### src/rtl/seq_detect_moore_param_if.sv
// Serial pattern-detector bus: stream bits, pattern load and Moore outputs.
// The master drives the stream; the slave (detector) returns match, count and fill.
interface seq_detect_moore_param_if #(
    parameter int PATTERN_W = 4,
    parameter int CNT_W     = 4
);
    localparam int FILL_W = $clog2(PATTERN_W + 1);

    logic                 bit_in;
    logic                 bit_valid;
    logic                 overlap;
    logic [PATTERN_W-1:0] pat_in;
    logic                 pat_load;
    logic                 match;
    logic [CNT_W-1:0]     match_count;
    logic [FILL_W-1:0]    fill;

    modport master (
        output bit_in, bit_valid, overlap, pat_in, pat_load,
        input  match, match_count, fill
    );

    modport slave (
        input  bit_in, bit_valid, overlap, pat_in, pat_load,
        output match, match_count, fill
    );
endinterface

### src/rtl/seq_detect_moore_param.sv
// Moore serial-pattern detector with a loadable pattern and overlap/non-overlap restart.
// Define MATCH_CNT_EN to build the saturating match counter; otherwise match_count is 0.
module seq_detect_moore_param #(
    parameter int                   PATTERN_W   = 4,
    parameter logic [PATTERN_W-1:0] PATTERN_RST = 4'b1011,
    parameter int                   CNT_W       = 4
) (
    input  logic                    clk,
    input  logic                    rst_n,
    seq_detect_moore_param_if.slave bus
);
    localparam int FILL_W = $clog2(PATTERN_W + 1);
    localparam logic [FILL_W-1:0] FILL_FULL = FILL_W'(PATTERN_W);

    logic [PATTERN_W-1:0] hist_q, hist_d;
    logic [PATTERN_W-1:0] pat_q,  pat_d;
    logic [FILL_W-1:0]    fill_q, fill_d;
    logic                 match_q, match_d;

    logic [PATTERN_W-1:0] new_hist;
    logic [FILL_W-1:0]    new_fill;
    logic                 hit;

    // Candidate history after accepting the current bit; fill saturates at full
    always_comb begin
        new_hist = {hist_q[PATTERN_W-2:0], bus.bit_in};
        new_fill = (fill_q == FILL_FULL) ? fill_q : fill_q + 1'b1;
        hit      = (new_fill == FILL_FULL) && (new_hist == pat_q);
    end

    always_comb begin
        hist_d  = hist_q;
        pat_d   = pat_q;
        fill_d  = fill_q;
        match_d = match_q;
        if (bus.pat_load) begin
            pat_d   = bus.pat_in;
            hist_d  = '0;
            fill_d  = '0;
            match_d = 1'b0;
        end else if (bus.bit_valid) begin
            hist_d  = new_hist;
            match_d = hit;
            fill_d  = (hit && !bus.overlap) ? '0 : new_fill;
        end
    end

    always_ff @(posedge clk) begin
        if (!rst_n) begin
            hist_q  <= '0;
            pat_q   <= PATTERN_RST;
            fill_q  <= '0;
            match_q <= 1'b0;
        end else begin
            hist_q  <= hist_d;
            pat_q   <= pat_d;
            fill_q  <= fill_d;
            match_q <= match_d;
        end
    end

    assign bus.match = match_q;
    assign bus.fill  = fill_q;

`ifdef MATCH_CNT_EN
    logic [CNT_W-1:0] count_q, count_d;

    // Counter sticks at all-ones instead of wrapping
    always_comb begin
        count_d = count_q;
        if (bus.pat_load) begin
            count_d = '0;
        end else if (bus.bit_valid && hit && (count_q != {CNT_W{1'b1}})) begin
            count_d = count_q + 1'b1;
        end
    end

    always_ff @(posedge clk) begin
        if (!rst_n) begin
            count_q <= '0;
        end else begin
            count_q <= count_d;
        end
    end

    assign bus.match_count = count_q;
`else
    assign bus.match_count = {CNT_W{1'b0}};
`endif
endmodule
### src/flat_wrapper.sv
// flat-port wrapper written by rule: the top's interface ports become plain ports
module seq_detect_moore_param_flat 
#(
    parameter int                   PATTERN_W   = 4,
    parameter logic [PATTERN_W-1:0] PATTERN_RST = 4'b1011,
    parameter int                   CNT_W       = 4
)
  (clk, rst_n, bus_bit_in, bus_bit_valid, bus_overlap, bus_pat_in, bus_pat_load, bus_match, bus_match_count, bus_fill);
  seq_detect_moore_param_if #(.PATTERN_W(PATTERN_W), .CNT_W(CNT_W)) bus_i ();
  input  logic clk;
  input  logic rst_n;
  input wire logic [$bits(bus_i.bit_in)-1:0] bus_bit_in;
  input wire logic [$bits(bus_i.bit_valid)-1:0] bus_bit_valid;
  input wire logic [$bits(bus_i.overlap)-1:0] bus_overlap;
  input wire logic [$bits(bus_i.pat_in)-1:0] bus_pat_in;
  input wire logic [$bits(bus_i.pat_load)-1:0] bus_pat_load;
  output wire logic [$bits(bus_i.match)-1:0] bus_match;
  output wire logic [$bits(bus_i.match_count)-1:0] bus_match_count;
  output wire logic [$bits(bus_i.fill)-1:0] bus_fill;
  assign bus_i.bit_in = bus_bit_in;
  assign bus_i.bit_valid = bus_bit_valid;
  assign bus_i.overlap = bus_overlap;
  assign bus_i.pat_in = bus_pat_in;
  assign bus_i.pat_load = bus_pat_load;
  assign bus_match = bus_i.match;
  assign bus_match_count = bus_i.match_count;
  assign bus_fill = bus_i.fill;
  seq_detect_moore_param #(.PATTERN_W(PATTERN_W), .PATTERN_RST(PATTERN_RST), .CNT_W(CNT_W)) u_core (.clk(clk), .rst_n(rst_n), .bus(bus_i));
endmodule
### config.mk
export PLATFORM = asap7
export DESIGN_NAME = seq_detect_moore_param_flat
export DESIGN_NICKNAME = d
export VERILOG_FILES = /design/src/rtl/seq_detect_moore_param_if.sv /design/src/rtl/seq_detect_moore_param.sv /design/src/flat_wrapper.sv
export SDC_FILE = /design/constraint.sdc
export NUM_CORES = 1
export LEC_CHECK = 0
export BUFFER_PORTS_ARGS = -buffer_cell BUFx2_ASAP7_75t_R
export CAP_MARGIN = 0
export CORE_MARGIN = 2.5
export CORE_UTILIZATION = 47
export CORNER = TC
export DETAILED_ROUTE_END_ITERATION = 16
export PLACE_DENSITY = 0.84
export SETUP_SLACK_MARGIN = 40.0
export SKIP_LAST_GASP = 1
export SYNTH_ARGS = -nofsm -noshare
export SYNTH_HDL_FRONTEND = slang
export SYNTH_SLANG_ARGS = --single-unit
### constraint.sdc
# times in ps, capacitances in fF
create_clock -name clk -period 235 [get_ports clk]
set_clock_uncertainty 10 [all_clocks]
set_input_delay 23.5 -clock clk [delete_from_list [all_inputs] [get_ports clk]]
set_output_delay 23.5 -clock clk [all_outputs]
set_load 1 [all_outputs]
-- Word-level counts from Yosys, hierarchy flattened
Index checks and enable logic that the tools add are counted.
- bitwise operators: 1
- add/subtract/negate cells: 1
- reductions and logical operators: 4
- muxes and demuxes: 2
- equality and inequality tests: 3
- operators with widths (operator ; number):
    3-bit == test, second input constant ; 2
    3-bit two-way mux ; 2
    4-bit == test ; 1
    3-bit by 1-bit adder with 3-bit output, second input constant ; 1
    1-bit logical AND ; 2
    2-bit OR reduction ; 1
    1-bit logical NOT ; 1
    1-bit NOT ; 1
- word-level logic and storage cells: 15
- output and inout port bits: 8
- bits of input ports: 10
- bits in registers: 11

-- Depth between registers and ports, before layout
Gate-level depths: netlist of the first run.
- depth after elaboration: 6
- depth in mapped cells: 5

-- Worst setup path before layout of the first run
No wires, ideal clock.
- path kind: reg-to-reg
- start: register u_core.hist_q[0]
- end: register u_core.match_q, in the netlist u_core.bus.match
- clock period less this slack: 190.9 ps
- cell stages (with the launch flop): 5
- required time: 207.5 ps
- arrival time: 163.4 ps
- slack: 44.1 ps
- cells stage by stage: DFFHQNx1 -> XNOR2x1 -> AND3x1 -> OA211x2 -> OA21x2
- word-level cells in the longest chain between the ends: 2
- RTL lines (item ; RTL line ; text):
    start, declared ; seq_detect_moore_param.sv:15 ; logic [PATTERN_W-1:0] hist_q, hist_d;
    start signal, assigned ; seq_detect_moore_param.sv:55 ; hist_q <= hist_d;
    4-bit == test ; seq_detect_moore_param.sv:28 ; hit = (new_fill == FILL_FULL) && (new_hist == pat_q);
    1-bit logical AND ; seq_detect_moore_param.sv:28 ;
    end signal, assigned ; seq_detect_moore_param.sv:58 ; match_q <= match_d;
    end, declared ; seq_detect_moore_param.sv:18 ; logic match_q, match_d;
Every way passes these cells.
A chain may end at the register's enable or synchronous reset.

-- Worst setup path in the final report of the first run
- start: register u_core.pat_q[3]
- end: register u_core.match_q, in the netlist u_core.bus.match
- word-level cells in the longest chain between the ends: 2
- RTL lines (item ; RTL line ; text):
    start, declared ; seq_detect_moore_param.sv:16 ; logic [PATTERN_W-1:0] pat_q, pat_d;
    start signal, assigned ; seq_detect_moore_param.sv:56 ; pat_q <= pat_d;
    4-bit == test ; seq_detect_moore_param.sv:28 ;
    1-bit logical AND ; seq_detect_moore_param.sv:28 ;
Every way passes these cells.

==> metrics.md, run 1 <==
| Metric | Value |
|---|---|
| CTS Buffer Depth | 2 |
| Startpoint Class | flop |
| Largest net degree at the start of global routing | 11 |
| GRT Total Usage | ~2.6% |
| Top-area cell type share of the netlist area | between 30% and 40% |
| Average routed wire per standard cell | approximately 1.6 µm |
| Crit-path max FO | 2 |
| Worst-path cell chain | XNOR2x1, AND2x2, OA211x2, OA21x2 |
| Share of layout cells above drive strength 1 | 47.1% |
| Row Count | 14 |
| Minimum clock period | approximately 190 ps |
| Residual DRC count | 0 |
| Via/cell ratio | about 5.3 |
| Period utilisation layout | 81.0% |
| Clock latency on the worst-skew pair | 40 ps |
| Worst flop-to-flop path endpoint | u_core.bus.match |
| H-tree Lvls | 1 |
| F_max | approximately 5300 MHz |
| Final weighted congestion in routability-driven placement | ~0.48 |
| Synthesis-to-layout area growth | 26.5% |
| Synthesized area | 8.35 µm² |
| CTS tree | done |
| Largest family of logic cells by synthesized area | simple AND/OR/NAND/NOR gates |
| TritonRoute pass-1 iters | 4 |
| Peak supply drop | around 0.0026 V |
| Fin. Hold Viols | 0 |
| Buf/Inv on CP | 0 |
| Dpl cells | between 100 and 150 |
| Compound-cell area share of the yosys netlist | a little under a fifth |
| # diodes | 0 |
| Final setup violation count | 0 |
| Dpl ws | roughly 41 ps |
| Register area share after synthesis | between 30% and 40% |
| Initial core utilization | a little over half |
| Max transition margin | between 80% and 90% |
| Max stage delay cell, worst path | DFFHQNx1 |
| Gr ovfl total | 0 |
| Synth Register Bits | 11 |
| Yosys warnings | 1 |
| Worst hold stages | 2 |
| Die Wd | 9.22 µm |
| Hold Path Class | primary input to flop |
| Port-buffer cells | 13 |
| Design area | 10.6 µm² |
| MaxCap Viol Count | 0 |
| Crit Path Class | flop to flop |
| Worst path arrival time | 217 ps |
| Reg2reg path depth | 4 |
| Post-synth cell types | 19 |
| Clk sinks | 11 |
| R2R setup slack | ~45 ps |
| Pwr dens | 10700 mW/mm² |
| Syn_area_per_cell | around 0.13 µm² |
| Slew at the pin closest to its max-slew limit | ~53 ps |
| Adder-cell area share of the yosys netlist | 0% |
| Run status | complete, no violations |
| Cells after Synth | 64 |
| Die H | roughly 9.2 µm |
| Root Buffer | BUFx2 |
| Synth area leaders | DFFHQNx1, NAND2x1, OA211x2 |
| Routed Antenna Nets | 0 |
| Hold worst-path end | u_core.pat_q[2] |
| Reg clk slew, reported paths | between 20 and 25 ps |
| RSZ-0062 raised after global routing | no |
| DIE AREA | 84.9 µm² |
| Most common cell after layout, fill and taps aside | BUFx2 |
| Setup slack after layout | 44.7 ps |
| Post-route insts no fill | between 100 and 150 |
| Most frequent cells in the layout | BUFx2, NAND2x1, DFFHQNx1 |
| Most area-hungry cell type in the Yosys netlist | DFFHQNx1 |
| Power Total | around 0.00011 W |
| Critical Path RT | roughly 260 ps |
| Routed WL | between 150 and 200 µm |
| WP depth | 4 |
| Simple logic cell fraction of the synthesized area | approximately a fifth |
| Vias in the first global route | approximately 600 |
| I/O pins | 18 |
| First-pass GRT wire length | roughly 280 µm |
| CP peak stage delay | 64 ps |
| Hold_sp | bus_pat_in[2] |
| Xor/xnor share of the synthesized area | 10.3% |
| Lkg Pwr | roughly 8.8 nW |
| Area after DPL | slightly below 10 µm² |
| DRT iter0 DRCs | 13 |
| Final slew viol count | 0 |
| Vias | 600 |
| Core ar. | about 16 µm² |
| Num CTS Buffers | 3 |
| Critical Path End Type | flop |
| Crit path max-delay family | flip-flops |
| Setup TNS | 0 ps |
| Nets | between 90 and 100 |
| Detail Placement HPWL | between 100 and 150 µm |
| Post-CTS sizing | 0 |
| Worst r2r src | u_core.pat_q[3] |
## cells by family (layout without fill, tap and decap cells)
group,Yosys count,in the layout
AO/OA/AOI/OAI,13,13
buffers and inverters,14,32
flip-flops,11,11
AND/OR/NAND/NOR,20,20
other,1,4
XOR/XNOR,5,5
## final cells by class
cell class              count  area, µm²
tie cells                   4      0.175
fillers                    76       5.15
clock buffers               4      0.292
flip-flops and latches     11       3.21
inverters                   8      0.467
well taps                  28      0.816
multi-input cells          38       4.13
repair buffers             20       1.49
## power by group
group,switching (W),internal [W]
logic,0.00000869,0.00000948
registers,0.00000225,0.0000574
clock network,0.0000183,0.0000172
total,0.0000293,0.0000841
## Yosys cell counts
cell,count
XOR2x2,1
OA211x2,6
AND2x2,2
AND3x1,4
OAI21x1,3
OR3x1,1
INVx2,4
TIELOx1,1
XNOR2x1,4
BUFx6f,1
BUFx2,5
OA21x2,2
AOI211x1,1
DFFHQNx1,11
NOR2x1,2
INVx5,1
INVx1,3
AO21x1,1
NAND2x1,11
## sequential cells by signal, summed over array words and instances, names as in the netlist
name and flops:
u_core.bus.match 1, u_core.pat_q 4, u_core.hist_q 3, u_core.bus.fill 3
## stage by stage
step / util [%] / hold WS [ps]
after floorplan: - / 18.9
after global placement: 62.0 / 36.6
after detailed placement: 62.0 / 36.8
after CTS: 66.1 / 3.25
after global routing: 67.3 / 0.769
final: 67.3 / 2.81
## worst max path at each step
stage / startpoint / endpoint / slack (ps)
5_1_grt: u_core.pat_q[3] / u_core.bus.fill[2] / 42
2_1_floorplan: u_core.hist_q[0] / u_core.bus.match / 44
3_3_place_gp: u_core.hist_q[0] / u_core.bus.match / 43
4_1_cts: u_core.hist_q[0] / u_core.bus.match / 42
6_report: u_core.pat_q[3] / u_core.bus.match / 45
3_5_place_dp: u_core.hist_q[0] / u_core.bus.match / 41
## per-layer routing
metal / wire (µm) / vias up / GRT usage, % / part of all wire, %
M1: - / 234 / - / -
M6: 0 / 0 / 0 / 0
M2: 56 / 300 / 4.31 / 32
M4: 29 / 16 / 2.44 / 16
M3: 78 / 48 / 4.56 / 44
M5: 11 / 2 / 1.42 / 6.2
M7: 0 / - / 0 / 0
## timing repair
action,CTS,global route
hold endpoints to repair,4,0
hold buffers,5,0
setup buffers,0,2
endpoints found under the setup margin,0,1
## worst register-to-register path, stage by stage, from the launching register on
cell	delay, ps
DFFHQNx1	64
XNOR2x1	28
AND2x2	21
OA211x2	38
OA21x2	25
(Power assumes the default switching activity.)
==> run 2, diff against run 1 <==
--- a/config.mk
+++ b/config.mk
@@ -8,7 +8,7 @@
 export BUFFER_PORTS_ARGS = -buffer_cell BUFx2_ASAP7_75t_R
 export CAP_MARGIN = 0
 export CORE_MARGIN = 2.5
-export CORE_UTILIZATION = 47
+export CORE_UTILIZATION = 45
 export CORNER = TC
 export DETAILED_ROUTE_END_ITERATION = 16
 export PLACE_DENSITY = 0.84
==> constraint.sdc (replaced) <==
# times in ps, capacitances in fF
create_clock -name clk -period 170 [get_ports clk]
set_clock_uncertainty 10 [all_clocks]
set_input_delay 17 -clock clk [delete_from_list [all_inputs] [get_ports clk]]
set_output_delay 17 -clock clk [all_outputs]
set_load 1 [all_outputs]
==> run 2 against run 1 <==
Compared with the run above:
- the run now ends with setup timing unresolved
- total power up 46%
- global-route usage up 0.12 points
- clock power up 39%
- die area up 2.0%
- worst setup slack worse by 61 ps
- first-iteration DRC count down 54%
- combinational power up 89%
- flip-flop and latch count unchanged
- sequential power up 37%
- register-to-register slack worse by 57 ps
==> metrics.md, run 2 (synthesis gave the netlist of run 1 again) <==
| Metric | Value |
|---|---|
| Worst setup path endpoint | bus_fill[0] |
| Row Count | 15 |
| DRT iter0 DRCs | 6 |
| Largest Register | u_core.pat_q |
| Slew at the pin closest to its max-slew limit | approximately 46 ps |
| Critical Path RT | 143 ps |
| Final slew viol count | 0 |
| Detail Placement HPWL | between 100 and 150 µm |
| Vias | approximately 620 |
| # diodes | 0 |
| Clock latency on the worst-skew pair | around 40 ps |
| Origin of the worst setup path | u_core.bus.fill[0] |
| Clk sinks | 11 |
| Post-route insts no fill | around 130 |
| GRT Total Usage | 2.68% |
| Fin. Hold Viols | 0 |
| Crit Path Class | flop to output pin |
| Synthesis-to-layout area growth | 50.3% |
| DIE AREA | 86.6 µm² |
| Crit-path max FO | 4 |
| Run status | complete, but fails checks |
| Minimum clock period | between 150 and 200 ps |
| Core ar. | between 15 and 20 µm² |
| Final weighted congestion in routability-driven placement | 0.474 |
| Routed Antenna Nets | 0 |
| Min Hold Slack | about 1.2 ps |
| Filler cells | 91 |
| Pwr dens | roughly 13000 mW/mm² |
| Worst path arrival time | 160 ps |
| Hold Path Class | primary input to flop |
| Port-buffer cells | 13 |
| Gr ovfl total | 0 |
| Reg area | 3.21 µm² |
| H-tree Lvls | 1 |
| Critical Path End Type | output pin |
| Worst r2r src | u_core.pat_q[2] |
| CTS Buffer Depth | 2 |
| TritonRoute pass-1 iters | 2 |
| Max reg flops | 4 |
| Via/cell ratio | 4.69 |
| RSZ-0062 raised after global routing | yes |
| Num CTS Buffers | 3 |
| Root Buffer | BUFx2 |
| Final setup violation count | 6 |
| Die Wd | between 9 and 10 µm |
| Max transition margin | a little under nine tenths |
| CTS tree | done |
| Reg clk slew, reported paths | 21 ps |
| Residual DRC count | 0 |
| Startpoint Class | flop |
| Nets | roughly 110 |
| Share of layout cells above drive strength 1 | between 50% and 60% |
| Initial core utilization | between 40% and 50% |
| Core Util, Final | ~73% |
| Most common cell after layout, fill and taps aside | BUFx2 |
| Vias in the first global route | 637 |
| Peak supply drop | between 0.003 and 0.004 V |
| Largest net degree at the start of global routing | 8 |
| MaxCap Viol Count | 0 |
| Dpl cells | around 120 |
| Worst flop-to-flop path endpoint | u_core.bus.match |
| First-pass GRT wire length | 289 µm |
| Setup slack after layout | -16.5 ps |
| Die H | approximately 9.3 µm |
| Most frequent cells in the layout | BUFx2, BUFx3, DFFHQNx1 |
| R2R setup slack | -12 ps |
| Routed WL | 180 µm |
| I/O pins | 18 |
| Period utilisation layout | 110% |
| Average routed wire per standard cell | about 1.4 µm |
| Reg2reg path depth | 4 |
| Lkg Pwr | around 12 nW |
| Violated checks | setup timing |
| Area of the multi-input gates | between 4 and 5 µm² |
| F_max | between 5000 and 6000 MHz |
==> run 2: worst min-delay path by stage <==
stage                              from         endpoint  slack, ps  depth (start not counted)
after floorplan           bus_pat_in[3]  u_core.pat_q[3]         12                          2
after global placement            rst_n  u_core.pat_q[0]         30                          2
after detailed placement          rst_n  u_core.pat_q[3]         30                          2
after CTS                 bus_pat_in[3]  u_core.pat_q[3]          1                          4
after global routing      bus_pat_in[3]  u_core.pat_q[3]       0.03                          4
final                     bus_pat_in[3]  u_core.pat_q[3]          1                          4
==> run 2: layer usage <==
metal	vias to the layer above	global-route usage, %	wire length, µm
M7	-	0	0
M6	0	0	0
M5	0	1.31	10
M4	13	2.59	25
M3	27	5.08	85
M2	316	4.29	59
M1	268	-	-
==> run 2: stage by stage <==
step	TNS, ps	area, µm²	setup WS, ps	total power, W
after floorplan	-33.6	8.49	-18.1	0.000104
after detailed placement	-32.2	10.8	-16.4	0.000112
after global placement	-28.0	10.8	-14.7	0.000112
final	-61.5	12.6	-16.5	0.000166
after CTS	-59.8	12.1	-15.4	0.000164
after global routing	-91.4	12.6	-20.5	0.000171
==> run 2: where the power goes <==
group / internal (W) / switching, W
sequential: 0.0000793 / 0.00000263
clock: 0.0000238 / 0.0000257
combinational: 0.0000198 / 0.0000146
total: 0.000123 / 0.0000430
==> run 2: critical path: stages, from the launching register on <==
cell and delay (ps):
DFFHQNx1 68, INVx2 13, BUFx3 21, BUFx6f 17
==> run 2: repair_timing <==
item / in CTS / in global routing
setup endpoints to repair: 15 / 15
hold buffers: 9 / 0
setup buffers: 2 / 3
cloned: 0 / 0
resized for setup: 7 / 3
hold endpoints to repair: 6 / 0
pin swaps: 8 / 5
==> run 2: cell type report <==
cell class / count / share of cell area (%)
Multi-Input combinational cell: 38 / 34.3
Clock buffer: 4 / 2.32
Inverter: 8 / 3.72
Tap cell: 30 / 6.97
Sequential cell: 11 / 25.6
Timing Repair Buffer: 38 / 25.8
Tie cell: 4 / 1.39
